$ cat src/rtl/regfile_arbiter.sv
// regfile_arbiter: two-requester front end for a single-port register file with
// a registered address/data/write-enable interface and an asynchronous read.
// One transaction is in flight at a time: IDLE -> ISSUE -> RESP -> IDLE(ack).
// In the cycle an ack is high no new grant is made, so a held request is
// re-arbitrated only in the following IDLE cycle.
// Build macro REGFILE_ARB_RR_EN: when defined, contested arbitration is
// round-robin; when undefined, requester 0 always wins and no pointer exists.

`ifndef ADDR_W
`define ADDR_W 4
`endif
`ifndef DATA_W
`define DATA_W 8
`endif
`ifndef ENABLE_
`define ENABLE_ 1'b0
`endif
`ifndef DISABLE_
`define DISABLE_ 1'b1
`endif

module regfile_arbiter #(
    parameter int unsigned ADDR_W = `ADDR_W,
    parameter int unsigned DATA_W = `DATA_W
) (
    input  logic              clk,
    input  logic              reset,
    input  logic [1:0]        req,
    input  logic              we0_,
    input  logic              we1_,
    input  logic [ADDR_W-1:0] addr0,
    input  logic [ADDR_W-1:0] addr1,
    input  logic [DATA_W-1:0] wdata0,
    input  logic [DATA_W-1:0] wdata1,
    output logic [1:0]        ack,
    output logic [DATA_W-1:0] rdata,
    output logic [ADDR_W-1:0] rf_addr,
    output logic [DATA_W-1:0] rf_d_in,
    output logic              rf_we_,
    input  logic [DATA_W-1:0] rf_d_out
);

    typedef enum logic [1:0] {
        IDLE  = 2'd0,
        ISSUE = 2'd1,
        RESP  = 2'd2
    } state_t;

    state_t            state;
    state_t            state_nxt;
    logic              grant;
    logic              grant_nxt;
    logic              win;
    logic [1:0]        ack_nxt;
    logic [DATA_W-1:0] rdata_nxt;
    logic [ADDR_W-1:0] rf_addr_nxt;
    logic [DATA_W-1:0] rf_d_in_nxt;
    logic              rf_we_nxt;

`ifdef REGFILE_ARB_RR_EN
    logic              prio;
    logic              prio_nxt;

    // Winner select: pointer breaks ties, a lone request always wins
    always_comb begin
        win = (req == 2'b11) ? prio : req[1];
    end
`else
    // Winner select: requester 0 wins whenever it is requesting
    always_comb begin
        win = ~req[0];
    end
`endif

    // Next-state and next-output logic
    always_comb begin
        state_nxt   = state;
        grant_nxt   = grant;
        ack_nxt     = 2'b00;
        rdata_nxt   = rdata;
        rf_addr_nxt = rf_addr;
        rf_d_in_nxt = rf_d_in;
        rf_we_nxt   = `DISABLE_;
`ifdef REGFILE_ARB_RR_EN
        prio_nxt    = prio;
`endif
        case (state)
            IDLE: begin
                // No grant while an ack is out: the acked requester may still
                // be holding its request this cycle.
                if ((|req) && (ack == 2'b00)) begin
                    grant_nxt   = win;
                    rf_addr_nxt = win ? addr1 : addr0;
                    rf_d_in_nxt = win ? wdata1 : wdata0;
                    rf_we_nxt   = win ? we1_ : we0_;
                    state_nxt   = ISSUE;
`ifdef REGFILE_ARB_RR_EN
                    prio_nxt    = ~win;
`endif
                end
            end
            ISSUE: begin
                // Write (if any) commits at the end of this cycle
                state_nxt = RESP;
            end
            RESP: begin
                // Async read now reflects any write just committed
                rdata_nxt = rf_d_out;
                ack_nxt   = grant ? 2'b10 : 2'b01;
                state_nxt = IDLE;
            end
            default: begin
                state_nxt = IDLE;
            end
        endcase
    end

    // State and registered outputs, synchronous reset
    always_ff @(posedge clk) begin
        if (reset) begin
            state   <= IDLE;
            grant   <= 1'b0;
            ack     <= 2'b00;
            rdata   <= '0;
            rf_addr <= '0;
            rf_d_in <= '0;
            rf_we_  <= `DISABLE_;
        end else begin
            state   <= state_nxt;
            grant   <= grant_nxt;
            ack     <= ack_nxt;
            rdata   <= rdata_nxt;
            rf_addr <= rf_addr_nxt;
            rf_d_in <= rf_d_in_nxt;
            rf_we_  <= rf_we_nxt;
        end
    end

`ifdef REGFILE_ARB_RR_EN
    // Round-robin pointer, requester 0 favoured out of reset
    always_ff @(posedge clk) begin
        if (reset) begin
            prio <= 1'b0;
        end else begin
            prio <= prio_nxt;
        end
    end
`endif

endmodule
$ cat config.mk
export PLATFORM = ihp-sg13g2
export DESIGN_NAME = regfile_arbiter
export DESIGN_NICKNAME = d
export VERILOG_FILES = /design/src/rtl/regfile_arbiter.sv
export SDC_FILE = /design/constraint.sdc
export NUM_CORES = 1
export LEC_CHECK = 0
export BUFFER_PORTS_ARGS = -buffer_cell sg13g2_buf_4
export CORE_MARGIN = 24
export CORE_UTILIZATION = 49
export CTS_BUF_LIST = sg13g2_buf_16
export DETAILED_ROUTE_END_ITERATION = 16
export HOLD_SLACK_MARGIN = 0.08
export PLACE_DENSITY_LB_ADDON = 0.12
export SYNTH_ARGS = -nofsm -noshare
export SYNTH_HDL_FRONTEND = slang
export SYNTH_SLANG_ARGS = --single-unit
export TNS_END_PERCENT = 50
$ cat constraint.sdc
create_clock -name clk -period 1.11 [get_ports clk]
set_input_delay 0.0555 -clock clk [delete_from_list [all_inputs] [get_ports clk]]
set_output_delay 0.0555 -clock clk [all_outputs]
set_load 0.01 [all_outputs]
==> results of run 1 <==
kinds of logic after synthesis:
| kind of cell | after synthesis |
|---|---|
| buffers and inverters | 13 |
| AO/OA/AOI/OAI | 22 |
| other | 1 |
| AND/OR/NAND/NOR | 54 |
| flip-flops | 26 |
| multiplexers | 12 |
cell usage after synthesis:
master / number
and2_1: 1
nand2b_1: 2
dfrbpq_1: 26
a21oi_1: 11
buf_8: 2
nor3_2: 10
nor2_1: 1
mux2_1: 12
nor2b_1: 1
or2_1: 1
tiehi: 1
buf_4: 2
or4_1: 1
nor4_2: 1
nand2_1: 17
o21ai_1: 1
a21oi_2: 10
nor3_1: 19
buf_1: 4
buf_2: 3
inv_1: 2
worst min-delay path, cell delays in order:
cell and delay (ns):
buf_4 0.05, nand2_1 0.03, a21oi_1 0.05
metrics by stage:
stage / utilization / instance area (sq um)
2_1_floorplan: - / 2630
3_3_place_gp: 0.718 / 3450
3_5_place_dp: 0.718 / 3450
4_1_cts: 0.771 / 3700
5_1_grt: 0.771 / 3700
6_report: 0.771 / 3700
layout make-up:
class,count,area [sq um]
clock buffers,5,227
tie cells,26,189
multi-input cells,88,1020
flip-flops and latches,26,1270
clock inverters,2,10.9
inverters,2,10.9
repair buffers,72,969
fillers,198,1100
flip-flops by register name, summed over array words and instances, names as in the netlist:
| register | cells |
|---|---|
| ack | 2 |
| grant | 1 |
| rdata | 8 |
| rf_addr | 4 |
| rf_d_in | 8 |
| rf_we_ | 1 |
| state | 2 |
what timing repair did:
action / CTS / global route
hold endpoints to repair: 1 / 0
setup endpoints to repair: 0 / 0
hold buffers: 1 / 0
layer usage:
metal | vias to the layer above | global-route usage
Metal1 | 626 | -
Metal2 | 482 | 0.165
Metal5 | - | 0
Metal4 | 0 | 0
Metal3 | 6 | 0.0776
how the worst min path moves through the flow:
stage          cells past startpoint         from  slack (ns)                       to
3_3_place_gp                       3  rf_d_out[4]        0.23    rdata[4]$_SDFFE_PP0P_
4_1_cts                            3  rf_d_out[6]        0.08    rdata[6]$_SDFFE_PP0P_
2_1_floorplan                      2  rf_d_out[0]        0.16    rdata[0]$_SDFFE_PP0P_
3_5_place_dp                       2        reset        0.23  rf_d_in[4]$_SDFFE_PP0P_
6_report                           3  rf_d_out[6]        0.09    rdata[6]$_SDFFE_PP0P_
5_1_grt                            3  rf_d_out[3]        0.09    rdata[3]$_SDFFE_PP0P_
power groups by stage:
stage          logic (mW)  registers [mW]  clock network, mW
2_1_floorplan       0.204            1.42                  0
3_3_place_gp        0.384            1.41                  0
3_5_place_dp        0.394            1.41                  0
4_1_cts             0.398            1.40              0.941
5_1_grt             0.430            1.41              0.977
6_report            0.393            1.40              0.931
==> run metrics, run 1 <==
die height 119 um; clock transition at the registers of the reported paths 0.02 ns; post-DP HPWL 4770 um; IO Pins 61; mux cell area share after synthesis 0.0891; sw power 0.480 mW; switching share of power 0.176; compound-gate portion of the synthesized area 0.104; syn_area_per_cell 19.1 sq um; VDD IR max 5.90 mV; core region area 0.00480 sq mm; share of cells above drive strength 1 0.394; Clk pwr share 0.342; post-CTS setup buffer count 0; Avg WL per Cell 25.5 um; FP Rows 18; most frequent cells in the layout buf_4 (60), dfrbpq_1 (26), tiehi (26); CTS sink cnt 26; CP Depth 4; Post-CTS Resized 0; Warnings, synthesis 1; area leader, netlist dfrbpq_1; total die area 0.0141 sq mm; CP Launch Point state[0]$_SDFFE_PP0P_; XOR/XNOR Fraction of Synth Area 0; pin count of the biggest net entering global routing 9; combinational share of power 0.144; Worst Tran Pin Value 0.327 ns; Pint 2.24 mW; setup violators final 0; DRT Wirelength 5630 um; first-pass GRT wire length 8700 um; crit path to rf_d_in[6]$_SDFFE_PP0P_; Final min period 1.04 ns; worst path bufs/invs 1; top cells by area, synth dfrbpq_1 (52%), mux2_1 (8.9%), nor3_1 (7.1%); Fin Hold WS 0.0932 ns; non-filler cells, final 221; worst slack, placed 0.0756 ns; layout net count 259; R2R Path End rf_d_in[6]$_SDFFE_PP0P_; antenna violations before repair 0; worst skew pair latency 0.13 ns; n_taps 0; GRT Util Overall 0.0579; Max Freq 0.961 GHz; commonest non-fill, non-tap cell in the layout buf_4; Slew headroom 0.869; PortBufs 60; clock buffer depth 2; routed length on Metal4 37 um; final hold violation count 0; synthesized flop and latch total 26; total negative setup slack 0 ns; total chip power 2.72 mW; Flop pwr share 0.514; Required @ worst endpoint 1.12 ns; Layout area overhead 51.4%; final setup margin 0.0698 ns; CP startpoint kind register; Starting Density 0.509; root buf cell buf_16; Netlist cell types 21; DR pass1 iterations 4; depth of the worst register-to-register path 4; Vias 1114; crit end category register; sequential area share after synthesis 0.521; CP max FO 8; Netlist Area Pre-Place 0.00244 sq mm; highest metal layer with signal wires Metal4; r2r setup slk 0.07 ns; status finished, final reports clean; Slew Viols, Final 0; Cells after Synth 128; top-area cell type share of the netlist area 0.521; crit-path max cell delay 0.30 ns; CTS Buf Count 5; delay-heaviest family, CP simple AND/OR/NAND/NOR gates; r2r startpoint state[0]$_SDFFE_PP0P_; vias in the first global route 1208; fin crit share 0.937; RSZ-0062 raised after global routing false; Antenna Nets Post-Route 0; vias per cell 5.04; Critical-path top delay cell or4_1; GPL Wtd Cong 0.529; Metal3 WL 2170 um; leak pwr 104 nW; CTS tree built; ANT cells 0; max-cap check violation count 0; clk_skew 0.000816 ns; initial DRC count 75; CP Class register to register; crit path cell chain or4_1, buf_1, nor3_1, nor3_2; # DRC 0; main combinational cell family by area after synthesis simple AND/OR/NAND/NOR gates; Die Span X 119 um; Arr. time, crit path 1.05 ns; Worst Hold Class input pin to register; Metal2 WL 3430 um; Placed Cells 213; H-tree depth 2; pwr/cell area 737 mW/mm^2; overflow left after global routing 0; simple-gate area share of the yosys netlist 0.224; pins over their fanout limit 0
No activity file was read; power rests on OpenSTA's default activity.
==> run 2: changes to the inputs <==
- CORE_UTILIZATION: 49 -> 39
- GPL_TIMING_DRIVEN: unset -> 0
==> run 2 against run 1 <==
Net effect: clock skew barely moved; global-route usage down 0.38 points; combinational power increased by 9.7%.
==> run metrics, run 2 (synthesized netlist as in run 1, its figures left out) <==
status finished, final reports clean; largest registers rdata x8, rf_d_in x8, rf_addr x4; first-pass GRT wire length 9210 um; PortBufs 58; r2r setup slk 0.08 ns; Final Util 0.640; final hold violation count 0; n_taps 0; total die area 0.0162 sq mm; DRT Wirelength 6130 um; vias in the first global route 1234; Worst Hold Class input pin to register; GPL Wtd Cong 0.526; final instance area 0.00381 sq mm; crit end category register; antenna violations before repair 0; Max Freq 0.967 GHz; Arr. time, crit path 1.04 ns; die height 127 um; Required @ worst endpoint 1.12 ns; core region area 0.00595 sq mm; CP startpoint kind register; Avg WL per Cell 26.7 um; total chip power 2.77 mW; commonest non-fill, non-tap cell in the layout buf_4; Slew Viols, Final 0; clock transition at the registers of the reported paths 0.02 ns; initial DRC count 43; DR pass1 iterations 4; CP max FO 8; Final min period 1.03 ns; CP Class register to register; Metal3 WL 2320 um; Die Span X 127 um; CTS tree built; post-DP HPWL 5160 um; R2R Path End rf_addr[2]$_SDFFE_PP0P_; Worst Tran Pin Value 0.341 ns; worst skew pair latency 0.13 ns; Hold Path Depth 3; Hold Path Origin rf_d_out[3]; Vias 1166; layout net count 267; ANT cells 0; total negative setup slack 0 ns; r2r startpoint state[0]$_SDFFE_PP0P_; max-cap check violation count 0; CTS Buf Count 5; H-tree depth 2; clk_skew 0.000798 ns; Slew headroom 0.864; depth of the worst register-to-register path 5; Layout area overhead 55.9%; Antenna Nets Post-Route 0; pin count of the biggest net entering global routing 9; clock buffer depth 2; share of cells above drive strength 1 0.419; RSZ-0062 raised after global routing false; VDD IR max 6.08 mV; leak pwr 163 nW; WHS Endpoint rdata[3]$_SDFFE_PP0P_; most frequent cells in the layout buf_4 (60), dfrbpq_1 (26), tiehi (26); GRT Util Overall 0.0541; root buf cell buf_16; IO Pins 61; Metal2 WL 3690 um; setup violators final 0; dpl cell area 0.00353 sq mm; FP Rows 20; # DRC 0; overflow left after global routing 0; vias per cell 5.09; routed length on Metal4 115 um; fin crit share 0.931; CTS sink cnt 26; Starting Density 0.411; pwr/cell area 728 mW/mm^2; pins over their fanout limit 0
-- run 2: changes by cell type in the layout (fill, tap and decap cells not counted) --
cell and change:
buf_1 +3, buf_2 +4, buf_8 +2, dlygate4sd3_1 -1
nor3_1 -3, nor3_2 +3
-- run 2: worst max-delay path by stage --
stage                         endpoint  slack [ns]                  start  depth (start not counted)
2_1_floorplan       grant$_SDFFE_PP0P_        0.28  state[0]$_SDFFE_PP0P_                          4
3_3_place_gp   rf_addr[2]$_SDFFE_PP0P_        0.15  state[0]$_SDFFE_PP0P_                          4
3_5_place_dp   rf_d_in[4]$_SDFFE_PP0P_       -0.14  state[0]$_SDFFE_PP0P_                          5
4_1_cts        rf_d_in[3]$_SDFFE_PP0P_       0.007  state[0]$_SDFFE_PP0P_                          5
5_1_grt        rf_d_in[5]$_SDFFE_PP0P_        0.02  state[0]$_SDFFE_PP0P_                          5
6_report       rf_addr[2]$_SDFFE_PP0P_        0.08  state[0]$_SDFFE_PP0P_                          5
-- run 2: what timing repair did --
action	in CTS	in global routing
setup buffers	1	2
hold endpoints to repair	0	0
gates resized for setup	1	4
hold buffers	0	0
pin swaps	1	1
endpoints found under the setup margin	8	8
-- run 2: final cells by class --
class / instances / area [sq um]
plain buffers: 11 / 132
clock buffers: 5 / 227
clock inverters: 2 / 10.9
fillers: 305 / 2140
inverters: 2 / 10.9
multi-input cells: 88 / 1040
flip-flops and latches: 26 / 1270
tie cells: 26 / 189
repair buffers: 69 / 925
-- run 2: power by group --
group          internal (mW)  switching, mW
clock                  0.662          0.282
sequential              1.37         0.0326
combinational          0.243          0.189
-- run 2: through the flow --
step,std cells,hold WS [ns],worst slack (ns)
floorplan,153,0.161,0.275
global placement,211,0.228,0.151
detailed placement,219,0.233,-0.141
CTS,227,0.0827,0.00668
global route,229,0.0869,0.0184
finish,229,0.0917,0.0763
-- run 2: critical path, cell delays in order (launching register included) --
cell	delay (ns)
dfrbpq_1	0.21
or4_1	0.26
buf_4	0.11
buf_2	0.13
nor3_1	0.15
nor3_2	0.05
-- run 2: layer usage --
metal   track usage  vias to the layer above  part of all wire
Metal1            -                      645                 -
Metal2        0.154                      505              0.60
Metal3       0.0723                       16              0.38
Metal4            0                        0             0.019
Metal5            0                        -                 0
==> run 3: changes to the inputs <==
- CTS_BUF_LIST: sg13g2_buf_16 -> unset
- SKIP_CTS_REPAIR_TIMING: unset -> 1
==> run 3 against run 2 <==
Net effect: total power decreased by 19%; final cell count increased by 3.9%; clock-buffer cell count unchanged; utilization about the same; sequential share of layout area about the same; final area about the same; critical path type unchanged; setup slack got worse by 0.0064 ns; clock skew increased by 0.0067 ns; clock power decreased by 59%; sequential power about the same; non-clock buffer count increased by 9; die area unchanged.
==> run metrics, run 3 (synthesized netlist as in run 1, its figures left out) <==
status finished, final reports clean; IO Pins 61; Antenna Nets Post-Route 0; GRT Util Overall 0.0536; root buf cell buf_4; Slew headroom 0.866; pwr/cell area 586 mW/mm^2; Clk pwr share 0.174; leak pwr 163 nW; overflow left after global routing 0; clock buffer depth 2; CTS Buf Count 5; pins over their fanout limit 0; clock transition at the registers of the reported paths 0.06 ns; final hold violation count 0; DRT Wirelength 6220 um; Avg WL per Cell 26.1 um; sw power 0.442 mW; r2r setup slk 0.07 ns; # DRC 0; largest registers rdata x8, rf_d_in x8, rf_addr x4; setup violators final 0; H-tree depth 2; worst skew pair latency 0.20 ns; max-cap check violation count 0; total negative setup slack 0 ns; VDD IR max 6.96 mV; antenna violations before repair 0; fin crit share 0.937; Final Util 0.640; n_taps 0; CP Class register to register; Vias 1194; Slew Viols, Final 0; CTS tree built; Fillers 301; vias per cell 5.02; core region area 0.00595 sq mm; pin count of the biggest net entering global routing 9; Max Freq 0.961 GHz; first-pass GRT wire length 9060 um; GPL Wtd Cong 0.526; layout net count 276; total chip power 2.23 mW; commonest non-fill, non-tap cell in the layout buf_4; CTS sink cnt 26; Final min period 1.04 ns; Worst Hold Class input pin to register; Worst Tran Pin Value 0.337 ns; PortBufs 58; CP startpoint kind register; Required @ worst endpoint 1.19 ns; FP Rows 20; crit end category register; Arr. time, crit path 1.12 ns; combinational share of power 0.204; die height 127 um; switching share of power 0.198; vias in the first global route 1227; Starting Density 0.411; Die Span X 127 um; DR pass1 iterations 4; post-DP HPWL 5160 um; most frequent cells in the layout buf_4 (66), dfrbpq_1 (26), tiehi (26); Layout area overhead 55.8%; share of cells above drive strength 1 0.403; Pint 1.79 mW; CP max FO 8; clk_skew 0.00755 ns; total die area 0.0162 sq mm; ANT cells 0; Flop pwr share 0.622; RSZ-0062 raised after global routing false; initial DRC count 56
[run 3: cell count changes in the layout (fill, tap and decap cells not counted)]
cell	previous run	this run
buf_16	5	0
buf_2	5	4
buf_4	60	66
dlygate4sd3_1	0	9
[run 3: cell type report]
cell class	instances	area, sq um	area share
Buffer	11	132	0.0348
Clock buffer	5	72.6	0.0191
Clock inverter	2	10.9	0.00286
Inverter	2	10.9	0.00286
Multi-Input combinational cell	88	1040	0.273
Sequential cell	26	1270	0.334
Tie cell	26	189	0.0495
Timing Repair Buffer	78	1080	0.283
[run 3: stage by stage]
stage	cell area [sq um]	setup slack, ns	hold WS (ns)	instances
finish	3810	0.0698	0.0943	238
global route	3810	0.0150	0.105	238
CTS	3610	-0.166	0.0232	226
detailed placement	3530	-0.141	0.233	219
global placement	3470	0.151	0.228	211
floorplan	2630	0.275	0.161	153
[run 3: critical path, stage by stage (launching register included)]
cell,delay (ns)
dfrbpq_1,0.22
or4_1,0.26
buf_4,0.10
buf_2,0.13
nor3_1,0.15
nor3_2,0.05
[run 3: path summary, 6_finish.rpt]
path | startpoint | endpoint | cells after the start
worst max register to register | state[0]$_SDFFE_PP0P_ | rf_addr[2]$_SDFFE_PP0P_ | 5
worst max-delay path | state[0]$_SDFFE_PP0P_ | rf_addr[2]$_SDFFE_PP0P_ | 5
worst min-delay path | reset | rf_d_in[3]$_SDFFE_PP0P_ | 2
worst min register to register | rf_d_in[0]$_SDFFE_PP0P_ | rf_d_in[0]$_SDFFE_PP0P_ | 2
[run 3: metal layers]
layer / global-route usage / wire length, um
Metal2: 0.147 / 3790
Metal3: 0.0761 / 2410
Metal4: 0 / 28
Metal5: 0 / 0
[run 3: power groups by stage]
stage | sequential [mW] | clock, mW | combinational, mW
after global routing | 1.39 | 0.441 | 0.495
after floorplan | 1.42 | 0 | 0.204
final | 1.39 | 0.389 | 0.455
after CTS | 1.39 | 0.400 | 0.424
after detailed placement | 1.41 | 0 | 0.422
after global placement | 1.41 | 0 | 0.401
